<file path="src/rtl/imem_load_ctrl.sv">
// Framed instruction-memory loader: collects 7-byte {address, data} frames from the pad bus
// and issues one single-cycle instruction-memory write per committed frame.
module imem_load_ctrl #(
  parameter int unsigned ADDR_WIDTH  = 10,
  parameter int unsigned DATA_WIDTH  = 40,
  parameter int unsigned SYNC_STAGES = 2
) (
  input  logic                  clk_int,
  input  logic                  reset_n,
  input  logic                  mode_memload,
  input  logic [7:0]            byte_in,
  input  logic                  byte_strobe,
  input  logic                  commit,
  output logic [ADDR_WIDTH-1:0] imem_write_adr,
  output logic [DATA_WIDTH-1:0] imem_in,
  output logic                  imem_write_en,
  output logic                  load_busy,
  output logic                  frame_error,
  output logic [2:0]            byte_count
);

  localparam int unsigned HoldW = 56;

  typedef enum logic [2:0] {StIdle, StCollect, StFull, StWrite, StError} state_e;

  logic [SYNC_STAGES-1:0]      strb_sync_q, cmt_sync_q;
  logic [SYNC_STAGES-1:0][7:0] byte_sync_q;
  logic                        strb_prev_q, cmt_prev_q;
  logic                        strb_edge, cmt_edge;
  logic [7:0]                  sync_byte;

  state_e                      state_q;
  logic [2:0]                  count_q;
  logic [HoldW-1:0]            hold_q;
  logic [ADDR_WIDTH-1:0]       adr_q;
  logic [DATA_WIDTH-1:0]       data_q;
  logic                        we_q, busy_q, err_q;
  logic [15:0]                 adr_full;
  logic                        adr_hi_nz;

  always_ff @(posedge clk_int or negedge reset_n) begin
    if (!reset_n) begin
      strb_sync_q <= '0;
      cmt_sync_q  <= '0;
      byte_sync_q <= '0;
      strb_prev_q <= 1'b0;
      cmt_prev_q  <= 1'b0;
    end else begin
      strb_sync_q <= {strb_sync_q[SYNC_STAGES-2:0], byte_strobe};
      cmt_sync_q  <= {cmt_sync_q[SYNC_STAGES-2:0], commit};
      byte_sync_q <= {byte_sync_q[SYNC_STAGES-2:0], byte_in};
      strb_prev_q <= strb_sync_q[SYNC_STAGES-1];
      cmt_prev_q  <= cmt_sync_q[SYNC_STAGES-1];
    end
  end

  always_comb begin
    strb_edge = strb_sync_q[SYNC_STAGES-1] & ~strb_prev_q;
    cmt_edge  = cmt_sync_q[SYNC_STAGES-1] & ~cmt_prev_q;
    sync_byte = byte_sync_q[SYNC_STAGES-1];
    adr_full  = hold_q[HoldW-1 -: 16];
    // Any address bit above ADDR_WIDTH makes the frame unwritable.
    adr_hi_nz = (adr_full >> ADDR_WIDTH) != 16'd0;
  end

  always_ff @(posedge clk_int or negedge reset_n) begin
    if (!reset_n) begin
      state_q <= StIdle;
      count_q <= '0;
      hold_q  <= '0;
      adr_q   <= '0;
      data_q  <= '0;
      we_q    <= 1'b0;
      busy_q  <= 1'b0;
      err_q   <= 1'b0;
    end else begin
      we_q <= 1'b0;
      if (!mode_memload) begin
        state_q <= StIdle;
        count_q <= '0;
        busy_q  <= 1'b0;
        err_q   <= 1'b0;
      end else begin
        case (state_q)
          StIdle, StCollect: begin
            if (cmt_edge) begin
              state_q <= StError;
              count_q <= '0;
              busy_q  <= 1'b0;
              err_q   <= 1'b1;
            end else if (strb_edge) begin
              hold_q  <= {hold_q[HoldW-9:0], sync_byte};
              count_q <= count_q + 3'd1;
              busy_q  <= 1'b1;
              state_q <= (count_q == 3'd6) ? StFull : StCollect;
            end
          end
          StFull: begin
            if (cmt_edge && !strb_edge && !adr_hi_nz) begin
              state_q <= StWrite;
              adr_q   <= hold_q[DATA_WIDTH +: ADDR_WIDTH];
              data_q  <= hold_q[DATA_WIDTH-1:0];
              we_q    <= 1'b1;
              count_q <= '0;
              busy_q  <= 1'b0;
            end else if (strb_edge || cmt_edge) begin
              state_q <= StError;
              count_q <= '0;
              busy_q  <= 1'b0;
              err_q   <= 1'b1;
            end
          end
          StWrite: begin
            state_q <= StIdle;
          end
          StError: begin
            count_q <= '0;
            busy_q  <= 1'b0;
            err_q   <= 1'b1;
          end
          default: begin
            state_q <= StIdle;
            count_q <= '0;
            busy_q  <= 1'b0;
          end
        endcase
      end
    end
  end

  assign imem_write_adr = adr_q;
  assign imem_in        = data_q;
  assign imem_write_en  = we_q;
  assign load_busy      = busy_q;
  assign frame_error    = err_q;
  assign byte_count     = count_q;

endmodule

</file>
<file path="config.mk">
export PLATFORM = asap7
export DESIGN_NAME = imem_load_ctrl
export DESIGN_NICKNAME = d
export VERILOG_FILES = /design/src/rtl/imem_load_ctrl.sv
export SDC_FILE = /design/constraint.sdc
export NUM_CORES = 1
export LEC_CHECK = 0
export ABC_AREA = 1
export BUFFER_PORTS_ARGS = -buffer_cell BUFx2_ASAP7_75t_R
export CORE_MARGIN = 0.75
export CORE_UTILIZATION = 60
export CORNER = TC
export DETAILED_ROUTE_END_ITERATION = 8
export PLACE_DENSITY = 0.83
export SLEW_MARGIN = 10
export SYNTH_ARGS = -nofsm -noshare
export SYNTH_HDL_FRONTEND = slang
export SYNTH_SLANG_ARGS = --single-unit
export TNS_END_PERCENT = 1
</file>
<file path="constraint.sdc">
# times in ps, capacitances in fF
create_clock -name clk_int -period 450 [get_ports clk_int]
set_input_delay 22.5 -clock clk_int [delete_from_list [all_inputs] [get_ports clk_int]]
set_output_delay 22.5 -clock clk_int [all_outputs]
set_load 2 [all_outputs]
</file>
# == Word-level counts from Yosys, hierarchy flattened ==
# Index checks and enable logic that the tools add are counted.
# classes
muxes,27
n_addsub,1
reduce_logical,13
eq_ne,13
n_bitwise,5
# ops
cell,n
$mux 3,10
$pmux 3 s3,2
$reduce_bool 16->1,1
$mux 1,12
$ne 3x3->1 const B,3
$reduce_and 3->1,3
$ne 4x4->1 const B,2
$reduce_and 4->1,2
$eq 3x2->1 const B,2
$eq 3x3->1 const B,2
$pmux 1 s3,2
$ne 2x2->1 const B,2
$ne 4x1->1 const B,1
$add 3x1->3 const B,1
$eq 3x1->1 const B,1
$logic_not 3->1,1
$not 1->1,3
$and 1x1->1,2
$logic_and 1x1->1,2
$logic_not 1->1,2
$mux 2,1
$reduce_or 2->1,1
$logic_or 1x1->1,1
# word_totals
output_inout_bits,56
register_bits,137
wordCells,73

# == Logic depth before layout (Yosys ltp) ==
# Gate-level depths: netlist of the first run.
# depth
depth_word,8
depth_mapped,9

# == Worst setup path after synthesis of the first run ==
# No wires, ideal clock.
# synth_path
path_kind,register -> register
from,reg state_q[1]
to,reg hold_q[15]
stages_incl_launch_ff,9
setup_time_ps,28.6
arrival_ps,236.5
path_buffers,2
setup_slack_ps,184.9
synth_period_minus_slack_ps,265.1
required_time_ps,421.4
path_cell_list,DFFASRHQNx1 -> NAND2x1 -> NOR2x1 -> NAND2x2 -> NOR2x2 -> INVx2 -> BUFx6f -> BUFx6f -> OAI21x1
# synth_between
elab_chain_cells,3
elab_cells_between_ends,4
# synth_lines
item,line,text
start: declaration,32,state_e state_q;
start signal: assignment,68,state_q <= StIdle;
start signal: assignment,79,state_q <= StIdle;
start signal: assignment,87,state_q <= StError;
$eq 3x1->1 or $logic_not 3->1 (tied branches),84,case (state_q)
$reduce_or 2->1 *,84,
$reduce_and 4->1 (no source line) *,n/a,
end signal: assignment,92,"hold_q <= {hold_q[HoldW-9:0], sync_byte};"
end: declaration,34,logic [HoldW-1:0] hold_q;
# Mark *: on every way between the ends. The rest lies on a longest branch, timed or not.
# A chain may end at the register's enable or synchronous reset.

# == Worst setup path after layout of the first run ==
# layout_path
from,reg state_q[2]
to,reg adr_q[9] (netlist: imem_write_adr[9])
# layout_between
elab_chain_cells,2
# layout_lines
item,line,text
$eq 3x2->1,84,
$reduce_and 3->1 (no source line),n/a,
end signal: assignment,101,adr_q <= hold_q[DATA_WIDTH +: ADDR_WIDTH];
end: declaration,35,logic [ADDR_WIDTH-1:0] adr_q;
# Every way passes these cells.

==> results of run 1 <==
registers in the layout, indices dropped and copies added, names as in the netlist, 2 cells and up:
register	cells
hold_q	56
byte_count	3
sync_byte	8
state_q	3
byte_sync_q	8
cmt_sync_q	2
imem_write_adr	10
imem_in	40
strb_sync_q	2
cells in the final DEF, fill, tap and decap left out, types with 3 or more instances in the layout:
| cell type | synthesis | layout |
|---|---|---|
| AO21x1 | 56 | 56 |
| NOR2x1 | 13 | 13 |
| DFFASRHQNx1 | 137 | 137 |
| BUFx6f | 4 | 3 |
| BUFx10 | 0 | 20 |
| INVx1 | 75 | 74 |
| AOI21x1 | 103 | 103 |
| NAND2x1 | 12 | 12 |
| INVx3 | 1 | 3 |
| OAI21x1 | 59 | 59 |
| NOR2x2 | 4 | 4 |
| NAND3x1 | 3 | 3 |
| TIEHIx1 | 1 | 137 |
| INVx2 | 3 | 4 |
| BUFx2 | 17 | 117 |
| BUFx3 | 10 | 5 |
| NOR3x1 | 3 | 3 |
cells by family after synthesis:
logic type      share of synthesized area
compound gates                      0.274
xor+xnor                          0.00367
buf+inv                            0.0726
flops                               0.595
other cells                      0.000501
simple gates                       0.0549
worst register-to-register path, delay by kind of cell, from the launching register on:
kind	cells	stage delay, ps
compound gates	1	45
buf+inv	1	54
simple gates	4	146
flops	1	77
timing repair:
item	in CTS	in global routing
hold buffers	46	0
endpoints found under the setup margin	0	0
endpoints found under the hold margin	91	0
power breakdown:
part	internal [W]	leakage (nW)	switching [W]	total, W
combinational	0.0000656	41.6	0.0000847	0.000150
sequential	0.000339	21.8	0.0000687	0.000408
clock	0.000219	7.39	0.000136	0.000355
per-stage QoR:
| step | utilization | total power, W | setup slack (ps) | hold slack, ps |
|---|---|---|---|---|
| after floorplan | - | 0.000525 | 185 | 1.34 |
| after global placement | 0.691 | 0.000551 | 122 | 27.9 |
| after detailed placement | 0.691 | 0.000556 | 117 | 28.0 |
| after CTS | 0.751 | 0.000914 | 120 | 2.72 |
| after global routing | 0.751 | 0.000938 | 101 | 2.73 |
| final | 0.751 | 0.000913 | 106 | 3.69 |
final timing paths:
| path | endpoint | slack, ps | from |
|---|---|---|---|
| worst min register to register | sync_byte[5]$_DFF_PN0_ | 44 | byte_sync_q[5]$_DFF_PN0_ |
| min in group clk_int | state_q[0]$_DFFE_PN0P_ | 7 | mode_memload |
| worst max-delay path | imem_write_adr[9]$_DFFE_PN0P_ | 106 | state_q[2]$_DFFE_PN0P_ |
| max in group asynchronous | imem_in[7]$_DFFE_PN0P_ | 310 | reset_n |
| worst max register to register | imem_write_adr[9]$_DFFE_PN0P_ | 106 | state_q[2]$_DFFE_PN0P_ |
| worst min-delay path | hold_q[3]$_DFFE_PN0P_ | 4 | reset_n |
final cells by class:
type,count,area share
clock inverters,4,0.00312
tie cells,137,0.0558
multi-input cells,264,0.270
repair buffers,122,0.0858
well taps,88,0.0239
inverters,79,0.0330
clock buffers,27,0.0449
flip-flops and latches,137,0.483
routing by layer:
metal | vias up | wire, um | global-route usage
M7 | - | 0 | 0
M6 | 0 | 0 | 0
M5 | 0 | 40 | 0.0319
M4 | 50 | 155 | 0.0320
M3 | 362 | 803 | 0.225
M2 | 3147 | 482 | 0.237
M1 | 2022 | - | -
synth_stat cells:
library cell | n | area share
OR4x1 | 1 | 0.0012
NAND2x2 | 2 | 0.0033
NOR3x1 | 3 | 0.0055
NOR2x2 | 4 | 0.0067
NAND3x1 | 3 | 0.0055
NAND3x2 | 1 | 0.0033
BUFx2 | 17 | 0.014
INVx2 | 3 | 0.0020
OAI21x1 | 59 | 0.079
NAND2x1 | 12 | 0.012
AOI21x1 | 103 | 0.14
XOR2x2 | 2 | 0.0037
AND2x2 | 1 | 0.0010
BUFx4f | 1 | 0.0013
BUFx3 | 10 | 0.010
INVx3 | 1 | 0.00083
AO21x1 | 56 | 0.056
DFFASRHQNx1 | 137 | 0.59
BUFx6f | 4 | 0.0067
AND3x1 | 1 | 0.0010
INVx1 | 75 | 0.038
OA21x2 | 1 | 0.0012
NOR2x1 | 13 | 0.013
TIEHIx1 | 1 | 0.00050
AND4x1 | 2 | 0.0023
==> run_results.csv, run 1 <==
group,metric,value,unit
routing,first_iter_violations,188,
global_routing,grt_usage,0.107,
worst_setup_path,cp.arrival,404,ps
die,die_x,13.6,um
logic_synthesis,yosys_warnings,1,
final_layout,n_antenna_cell,0,
power,p_leak,70.9,nW
routing,dr.pass1.iters,4,
clocking,cts_buffers,17,
clocking,htree_num_levels,4,
clocking,cts_buffer_depth,2,
worst_setup_path,critPathTopFamily,"simple AND/OR/NAND/NOR gates",
final_layout,fin_nets,771,
power,vdd_drop_max,0.00285,V
clocking,cts_resized,0,
placement,placed_cell_area,98.9,sq um
clocking,cts_setup_buffers,0,
worst_setup_path,crit_fanout,30,
logic_synthesis,ys_types,25,
sta,fmax,2900,MHz
final_layout,multiInputGateArea,29.0,sq um
global_routing,grt_max_degree,59,
worst_setup_path,crit_path_end_kind,"register",
routing,routed-via-count,5581,
sta,relSlewSlack,0.343,
final_layout,fin_area,107,sq um
routing,vias_per_cell,6.50,
routing,postRouteAntennaNets,0,
logic_synthesis,syn_area_per_cell,0.170,sq um
final_layout,drive_above_1_share,0.219,
die,initial_utilization,0.610,
sta,drv_slew,0,
final_layout,seqCellArea,51.9,sq um
clocking,cts_tree,"built",
logic_synthesis,syn_inst,513,
die,die_h,13.6,um
sta,finalSetupViolations,0,
power,p_per_area,8500,nW/um^2
sta,fin_tns_setup,0,ps
worst_setup_path,critPathKind,"reg -> reg",
worst_setup_path,cp.required,510,ps
die,core_area,143,sq um
routing,drc_errors,0,
placement,dp_hpwl,959,um
final_layout,area_growth,23.0,%
routing,routed_wl,1.48,mm
die,placementRows,44,
sta,min_period,344,ps
global_routing,grt_first_pass_wirelength,2.47,mm
die,dieArea,184,sq um
sta,hold_viol,0,
final_layout,fin_cells,858,
final_layout,fillers,627,
sta,period_share,0.765,
status,status,"complete, no violations",
worst_setup_path,path_buf_inv,1,
worst_setup_path,slowest_stage,"DFFASRHQNx1",
logic_synthesis,ys_ff_latch,137,
worst_setup_path,slowest_delay,77,ps
placement,gp_congestion,0.533,
worst_setup_path,crit_cells,6,
worst_setup_path,path_common_cell,"NOR2x2",
global_routing,overflow,0,
worst_hold_path,hold_class,"in -> async",
worst_setup_path,path_cells,"NAND2x1, NOR2x2, NAND3x2, NOR2x2, BUFx6f, AOI21x1",
sta,tightest_slew,210,ps
clocking,path_clk_slew,14,ps
run,maxCapViolCount,0,
logic_synthesis,ys_seq_area_frac,0.595,
placement,post-place-cells,781,
placement,io_buffers,68,
clocking,clock_sinks,137,
worst_setup_path,r2r_cells,6,
routing,wl_per_cell,1.73,um
die,ioPinCount,69,
global_routing,first_global_vias,5236,
sta,final.setup_skew,5.20,ps
clocking,insertion_delay,84,ps
worst_setup_path,crit_path_start_kind,"register",
logic_synthesis,syn_area,87.3,sq um
clocking,root_buffer,"BUFx4",
sta,rsz0062_at_grt,"false",
Power figures use the tool's default switching activity.
==> run 2: changes to the inputs <==
--- a/config.mk
+++ b/config.mk
@@ -5,13 +5,13 @@
 export SDC_FILE = /design/constraint.sdc
 export NUM_CORES = 1
 export LEC_CHECK = 0
-export ABC_AREA = 1
+export ABC_AREA = 0
 export BUFFER_PORTS_ARGS = -buffer_cell BUFx2_ASAP7_75t_R
 export CORE_MARGIN = 0.75
-export CORE_UTILIZATION = 60
+export CORE_UTILIZATION = 59
 export CORNER = TC
 export DETAILED_ROUTE_END_ITERATION = 8
-export PLACE_DENSITY = 0.83
+export PLACE_DENSITY = 0.82
 export SLEW_MARGIN = 10
 export SYNTH_ARGS = -nofsm -noshare
 export SYNTH_HDL_FRONTEND = slang
==> constraint.sdc (replaced) <==
# times in ps, capacitances in fF
create_clock -name clk_int -period 348 [get_ports clk_int]
set_input_delay 17.4 -clock clk_int [delete_from_list [all_inputs] [get_ports clk_int]]
set_output_delay 17.4 -clock clk_int [all_outputs]
set_load 2 [all_outputs]
==> run_results.csv, run 2 <==
group,metric,value,unit
routing,postRouteAntennaNets,0,
die,die_h,13.4,um
final_layout,area_growth,24.6,%
logic_synthesis,ys_types,29,
sta,rsz0062_at_grt,"false",
logic_synthesis,syn_area_per_cell,0.172,sq um
logic_synthesis,yosys-top-cells-area,"DFFASRHQNx1, AOI21x1, AND2x2",
worst_setup_path,critPathKind,"reg -> reg",
worst_setup_path,crit_path_start_kind,"register",
sta,drv_slew,0,
final_layout,final_cell_mix,"DFFASRHQNx1, TIEHIx1, BUFx2",
routing,first_iter_violations,179,
die,initial_utilization,0.594,
worst_setup_path,critPathTopFamily,"simple AND/OR/NAND/NOR gates",
final_layout,utilization,0.741,
placement,gp_congestion,0.549,
global_routing,grt_usage,0.100,
worst_setup_path,cp.arrival,373,ps
sta,tightest_slew,238,ps
global_routing,grt_first_pass_wirelength,2.28,mm
sta,hold_viol,0,
worst_setup_path,crit_fanout,22,
clocking,cts_setup_buffers,0,
sta,final.setup_skew,4.86,ps
power,vdd_drop_max,0.00397,V
sta,hold_slack,4.17,ps
worst_setup_path,path_buf_inv,2,
die,die_x,13.4,um
routing,vias_per_cell,6.07,
power,p_per_area,10100,nW/um^2
die,placementRows,44,
routing,drc_errors,0,
global_routing,overflow,0,
logic_synthesis,synth_common_cells,"DFFASRHQNx1, INVx1, AND2x2",
clocking,path_clk_slew,14,ps
logic_synthesis,async_flop_share,1.00,
logic_synthesis,yosysTopAreaCellShare,0.616,
global_routing,grt_max_degree,53,
placement,io_buffers,68,
final_layout,fin_cells,856,
die,ioPinCount,69,
logic_synthesis,yosys_warnings,1,
routing,routed-via-count,5192,
sta,min_period,310,ps
sta,finalSetupViolations,0,
global_routing,first_global_vias,4885,
logic_synthesis,synth_flop_cell,"DFFASRHQNx1",
sta,period_share,0.891,
final_layout,top_register,"hold_q",
clocking,cts_buffers,17,
clocking,insertion_delay,83,ps
placement,post-place-cells,771,
clocking,htree_num_levels,4,
clocking,clock_sinks,137,
logic_synthesis,yosysMostFrequentCell,"DFFASRHQNx1",
power,p_leak,81.5,nW
worst_setup_path,crit_path_end_kind,"register",
clocking,cts_resized,0,
final_layout,fin_nets,768,
final_layout,n_antenna_cell,0,
logic_synthesis,yosysTopAreaCell,"DFFASRHQNx1",
routing,wl_per_cell,1.61,um
run,maxCapViolCount,0,
clocking,cts_buffer_depth,2,
status,status,"complete, no violations",
final_layout,drive_above_1_share,0.374,
clocking,holdBufCountCts,46,
logic_synthesis,syn_inst,490,
final_layout,fillers,681,
clocking,root_buffer,"BUFx4",
die,core_area,142,sq um
final_layout,largest_reg_flops,56,
worst_hold_path,hold_class,"in -> reg",
routing,dr.pass1.iters,3,
routing,routed_wl,1.38,mm
logic_synthesis,ys_ff_latch,137,
worst_setup_path,path_cells,"INVx1, AND4x1, AND3x4, BUFx3, OA21x2",
die,dieArea,181,sq um
worst_setup_path,cp.required,411,ps
sta,fin_tns_setup,0,ps
sta,fmax,3230,MHz
logic_synthesis,syn_area,84.2,sq um
sta,relSlewSlack,0.256,
clocking,cts_tree,"built",
logic_synthesis,ys_seq_area_frac,0.616,
worst_setup_path,slowest_delay,71,ps
placement,dp_hpwl,917,um
worst_setup_path,slowest_stage,"DFFASRHQNx1",
==> run 2: cell types whose count changed in the layout (fill, tap and decap cells not counted), sizes merged, moves of 38 or more <==
| cell | change |
|---|---|
| AND2 | +62 |
| AO21 | -52 |
| AOI21 | -47 |
| NAND2 | +38 |
| OA21 | +52 |
| OAI21 | -59 |
==> run 2: logic make-up (layout without fill, tap and decap cells) <==
kind of cell | count (synthesis) | after routing | synth area share
and+or+nand+nor | 135 | 135 | 0.147
DFF | 137 | 137 | 0.616
buffers and inverters | 96 | 238 | 0.0770
other | 1 | 137 | 0.000519
AOI/OAI and AO/OA | 121 | 121 | 0.159
==> run 2: final timing paths <==
kind,startpoint,end,slack [ps],cells past startpoint
hold / removal,byte_in[4],byte_sync_q[4]$_DFF_PN0_,4,5
min in group asynchronous,reset_n,imem_in[17]$_DFFE_PN0P_,12,5
hold reg to reg,byte_sync_q[4]$_DFF_PN0_,sync_byte[4]$_DFF_PN0_,43,1
max in group asynchronous,reset_n,imem_in[9]$_DFFE_PN0P_,239,5
setup / recovery,state_q[1]$_DFFE_PN0P_,imem_in[11]$_DFFE_PN0P_,38,5
setup reg to reg,state_q[1]$_DFFE_PN0P_,imem_in[11]$_DFFE_PN0P_,38,5
==> run 2: layer usage <==
metal  up-vias  track usage  routed length [um]
M7           -            0                   0
M6           0            0                   0
M5           0       0.0313                  42
M4          59       0.0377                 129
M3         289        0.205                 734
M2        2907        0.219                 470
M1        1937            -                   -
==> run 2: worst min-delay path, stage by stage <==
cell   delay, ps
BUFx2         15
BUFx2         17
BUFx2         17
BUFx2         17
BUFx2         17
==> run 2: where the power goes <==
group	internal (W)	total [W]	leakage (nW)	switching (W)
sequential	0.000428	0.000490	23.6	0.0000617
clock	0.000301	0.000474	7.78	0.000173
combinational	0.0000414	0.0000923	50.2	0.0000508
total	0.000770	0.00106	81.5	0.000286
==> run 2: area by class of cell <==
class,count,area [sq um],area share
Sequential cell,137,51.9,0.495
Multi-Input combinational cell,256,25.8,0.245
Timing Repair Buffer,134,10.1,0.0962
Tie cell,137,5.99,0.0571
Clock buffer,28,5.15,0.0490
Inverter,72,3.18,0.0303
Tap cell,88,2.57,0.0244
Clock inverter,4,0.306,0.00292
==> run 2: through the flow <==
| stage | total power (W) | setup WS (ps) | cell area (sq um) |
|---|---|---|---|
| final | 0.00106 | 37.9 | 105 |
| after CTS | 0.00106 | 40.0 | 104 |
| after floorplan | 0.000552 | 82.2 | 90.2 |
| after detailed placement | 0.000580 | 45.1 | 95.7 |
| after global routing | 0.00109 | 31.1 | 105 |
| after global placement | 0.000576 | 53.2 | 95.7 |
==> run 3: changes to the inputs <==
--- a/config.mk
+++ b/config.mk
@@ -12,6 +12,7 @@
 export CORNER = TC
 export DETAILED_ROUTE_END_ITERATION = 8
 export PLACE_DENSITY = 0.82
+export RECOVER_POWER = 25
 export SLEW_MARGIN = 10
 export SYNTH_ARGS = -nofsm -noshare
 export SYNTH_HDL_FRONTEND = slang
==> run_results.csv, run 3 (synthesis gave the netlist of run 2 again) <==
group,metric,value,unit
global_routing,use_m2,0.219,
sta,final.setup_skew,4.83,ps
routing,first_iter_violations,182,
clocking,htree_num_levels,4,
worst_setup_path,endpoint,"imem_in[11]$_DFFE_PN0P_",
power,p_leak,81.3,nW
worst_setup_path,slowest_stage,"DFFASRHQNx1",
final_layout,area_growth,24.5,%
clocking,insertion_delay,83,ps
clocking,clock_sinks,137,
global_routing,top_usage_layer,"M2",
status,status,"complete, no violations",
routing,dr.pass1.iters,3,
worst_setup_path,reg2reg_to,"imem_in[11]$_DFFE_PN0P_",
worst_setup_path,crit_path_end_kind,"register",
die,ioPinCount,69,
worst_setup_path,path_cells,"INVx1, AND4x1, AND3x4, BUFx3, OA21x2",
global_routing,grt_max_degree,53,
global_routing,grt_usage,0.100,
sta,rsz0062_at_grt,"false",
placement,gp_congestion,0.549,
worst_setup_path,r2r_cells,5,
power,vdd_drop_max,0.00397,V
clocking,cts_buffers,17,
worst_setup_path,critPathKind,"reg -> reg",
global_routing,gr-usage-m3,0.205,
global_routing,overflow,0,
clocking,root_buffer,"BUFx4",
clocking,path_clk_slew,14,ps
worst_setup_path,crit_fanout,22,
die,placementRows,44,
final_layout,drive_above_1_share,0.374,
routing,routed-via-count,5183,
die,core_area,142,sq um
die,dieArea,181,sq um
routing,vias_per_cell,6.05,
sta,tightest_slew,237,ps
die,initial_utilization,0.594,
sta,fin_tns_setup,0,ps
clocking,cts_tree,"built",
power,fin_total_pwr,0.00106,W
worst_setup_path,cp.arrival,373,ps
worst_setup_path,crit_path_start_kind,"register",
worst_setup_path,cp.required,411,ps
clocking,cts_buffer_depth,2,
clocking,cts_setup_buffers,0,
worst_setup_path,r2r_setup_slack,38,ps
worst_setup_path,crit_path_start,"state_q[1]$_DFFE_PN0P_",
routing,wl_per_cell,1.61,um
sta,drv_slew,0,
sta,hold_viol,0,
sta,finalSetupViolations,0,
routing,routed_wl,1.38,mm
placement,io_buffers,68,
routing,postRouteAntennaNets,0,
placement,dp_hpwl,917,um
final_layout,top_register,"hold_q",
worst_hold_path,hold_class,"in -> reg",
global_routing,first_global_vias,4885,
die,die_h,13.4,um
routing,drc_errors,0,
global_routing,grt_first_pass_wirelength,2.28,mm
sta,fmax,3220,MHz
die,die_x,13.4,um
sta,period_share,0.891,
global_routing,m4_usage,0.0377,
worst_setup_path,slowest_delay,71,ps
final_layout,fin_nets,768,
final_layout,largest_reg_flops,56,
worst_setup_path,worstReg2RegStart,"state_q[1]$_DFFE_PN0P_",
run,maxCapViolCount,0,
final_layout,n_antenna_cell,0,
final_layout,final_cell_mix,"DFFASRHQNx1, TIEHIx1, BUFx2",
final_layout,fillers,682,
sta,relSlewSlack,0.259,
sta,min_period,310,ps
clocking,cts_resized,0,
power,p_per_area,10100,nW/um^2
[run 3: cell count changes in the layout (fill, tap and decap cells not counted)]
cell / delta
BUFx3: -1
BUFx2: +2
BUFx6f: -1
[run 3: final cells by class]
| type | instances | area [sq um] | area share |
|---|---|---|---|
| Clock inverter | 4 | 0.306 | 0.00292 |
| Tie cell | 137 | 5.99 | 0.0571 |
| Timing Repair Buffer | 134 | 10.0 | 0.0955 |
| Clock buffer | 28 | 5.15 | 0.0491 |
| Sequential cell | 137 | 51.9 | 0.495 |
| Tap cell | 88 | 2.57 | 0.0245 |
| Multi-Input combinational cell | 256 | 25.8 | 0.246 |
| Inverter | 72 | 3.18 | 0.0303 |
[run 3: worst min-delay path by stage]
stage,cells after the start,startpoint,end
final,5,byte_in[4],byte_sync_q[4]$_DFF_PN0_
after global routing,5,byte_in[4],byte_sync_q[4]$_DFF_PN0_
after global placement,1,byte_strobe,strb_sync_q[0]$_DFF_PN0_
after CTS,5,byte_in[6],byte_sync_q[6]$_DFF_PN0_
after floorplan,0,reset_n,byte_count[0]$_DFFE_PN0P_
after detailed placement,1,byte_in[6],byte_sync_q[6]$_DFF_PN0_
[run 3: repair_timing]
item                       in CTS  in global routing
setup endpoints to repair       0                  0
hold endpoints to repair       64                  7
hold buffers                   46                  7
[run 3: per-layer routing]
metal	routed length, um	vias to the layer above
M7	0	-
M6	0	0
M5	43	0
M4	128	60
M3	735	280
M2	469	2906
M1	-	1937
[run 3: through the flow]
step / utilization / std cells / hold WS, ps / setup slack, ps / cell area [sq um]
finish: 0.740 / 856 / 4.20 / 37.9 / 105
global route: 0.740 / 856 / 0.666 / 31.1 / 105
CTS: 0.737 / 849 / 0.581 / 40.0 / 104
detailed placement: 0.675 / 771 / 22.9 / 45.1 / 95.7
global placement: 0.675 / 771 / 22.7 / 53.2 / 95.7
floorplan: - / 626 / -3.76 / 82.2 / 90.2
[run 3: worst max-delay path: cells and delay by family, from the launching register on]
| family | cells | cell delay [ps] |
|---|---|---|
| AOI/OAI and AO/OA | 1 | 30 |
| buffers and inverters | 2 | 77 |
| DFF | 1 | 71 |
| and+or+nand+nor | 2 | 108 |
[run 3: power breakdown]
group / leakage, nW / switching (W) / total, W / internal (W)
sequential: 23.6 / 0.0000617 / 0.000490 / 0.000428
combinational: 50.0 / 0.0000507 / 0.0000918 / 0.0000410
clock: 7.78 / 0.000173 / 0.000474 / 0.000301
total: 81.3 / 0.000286 / 0.00106 / 0.000770
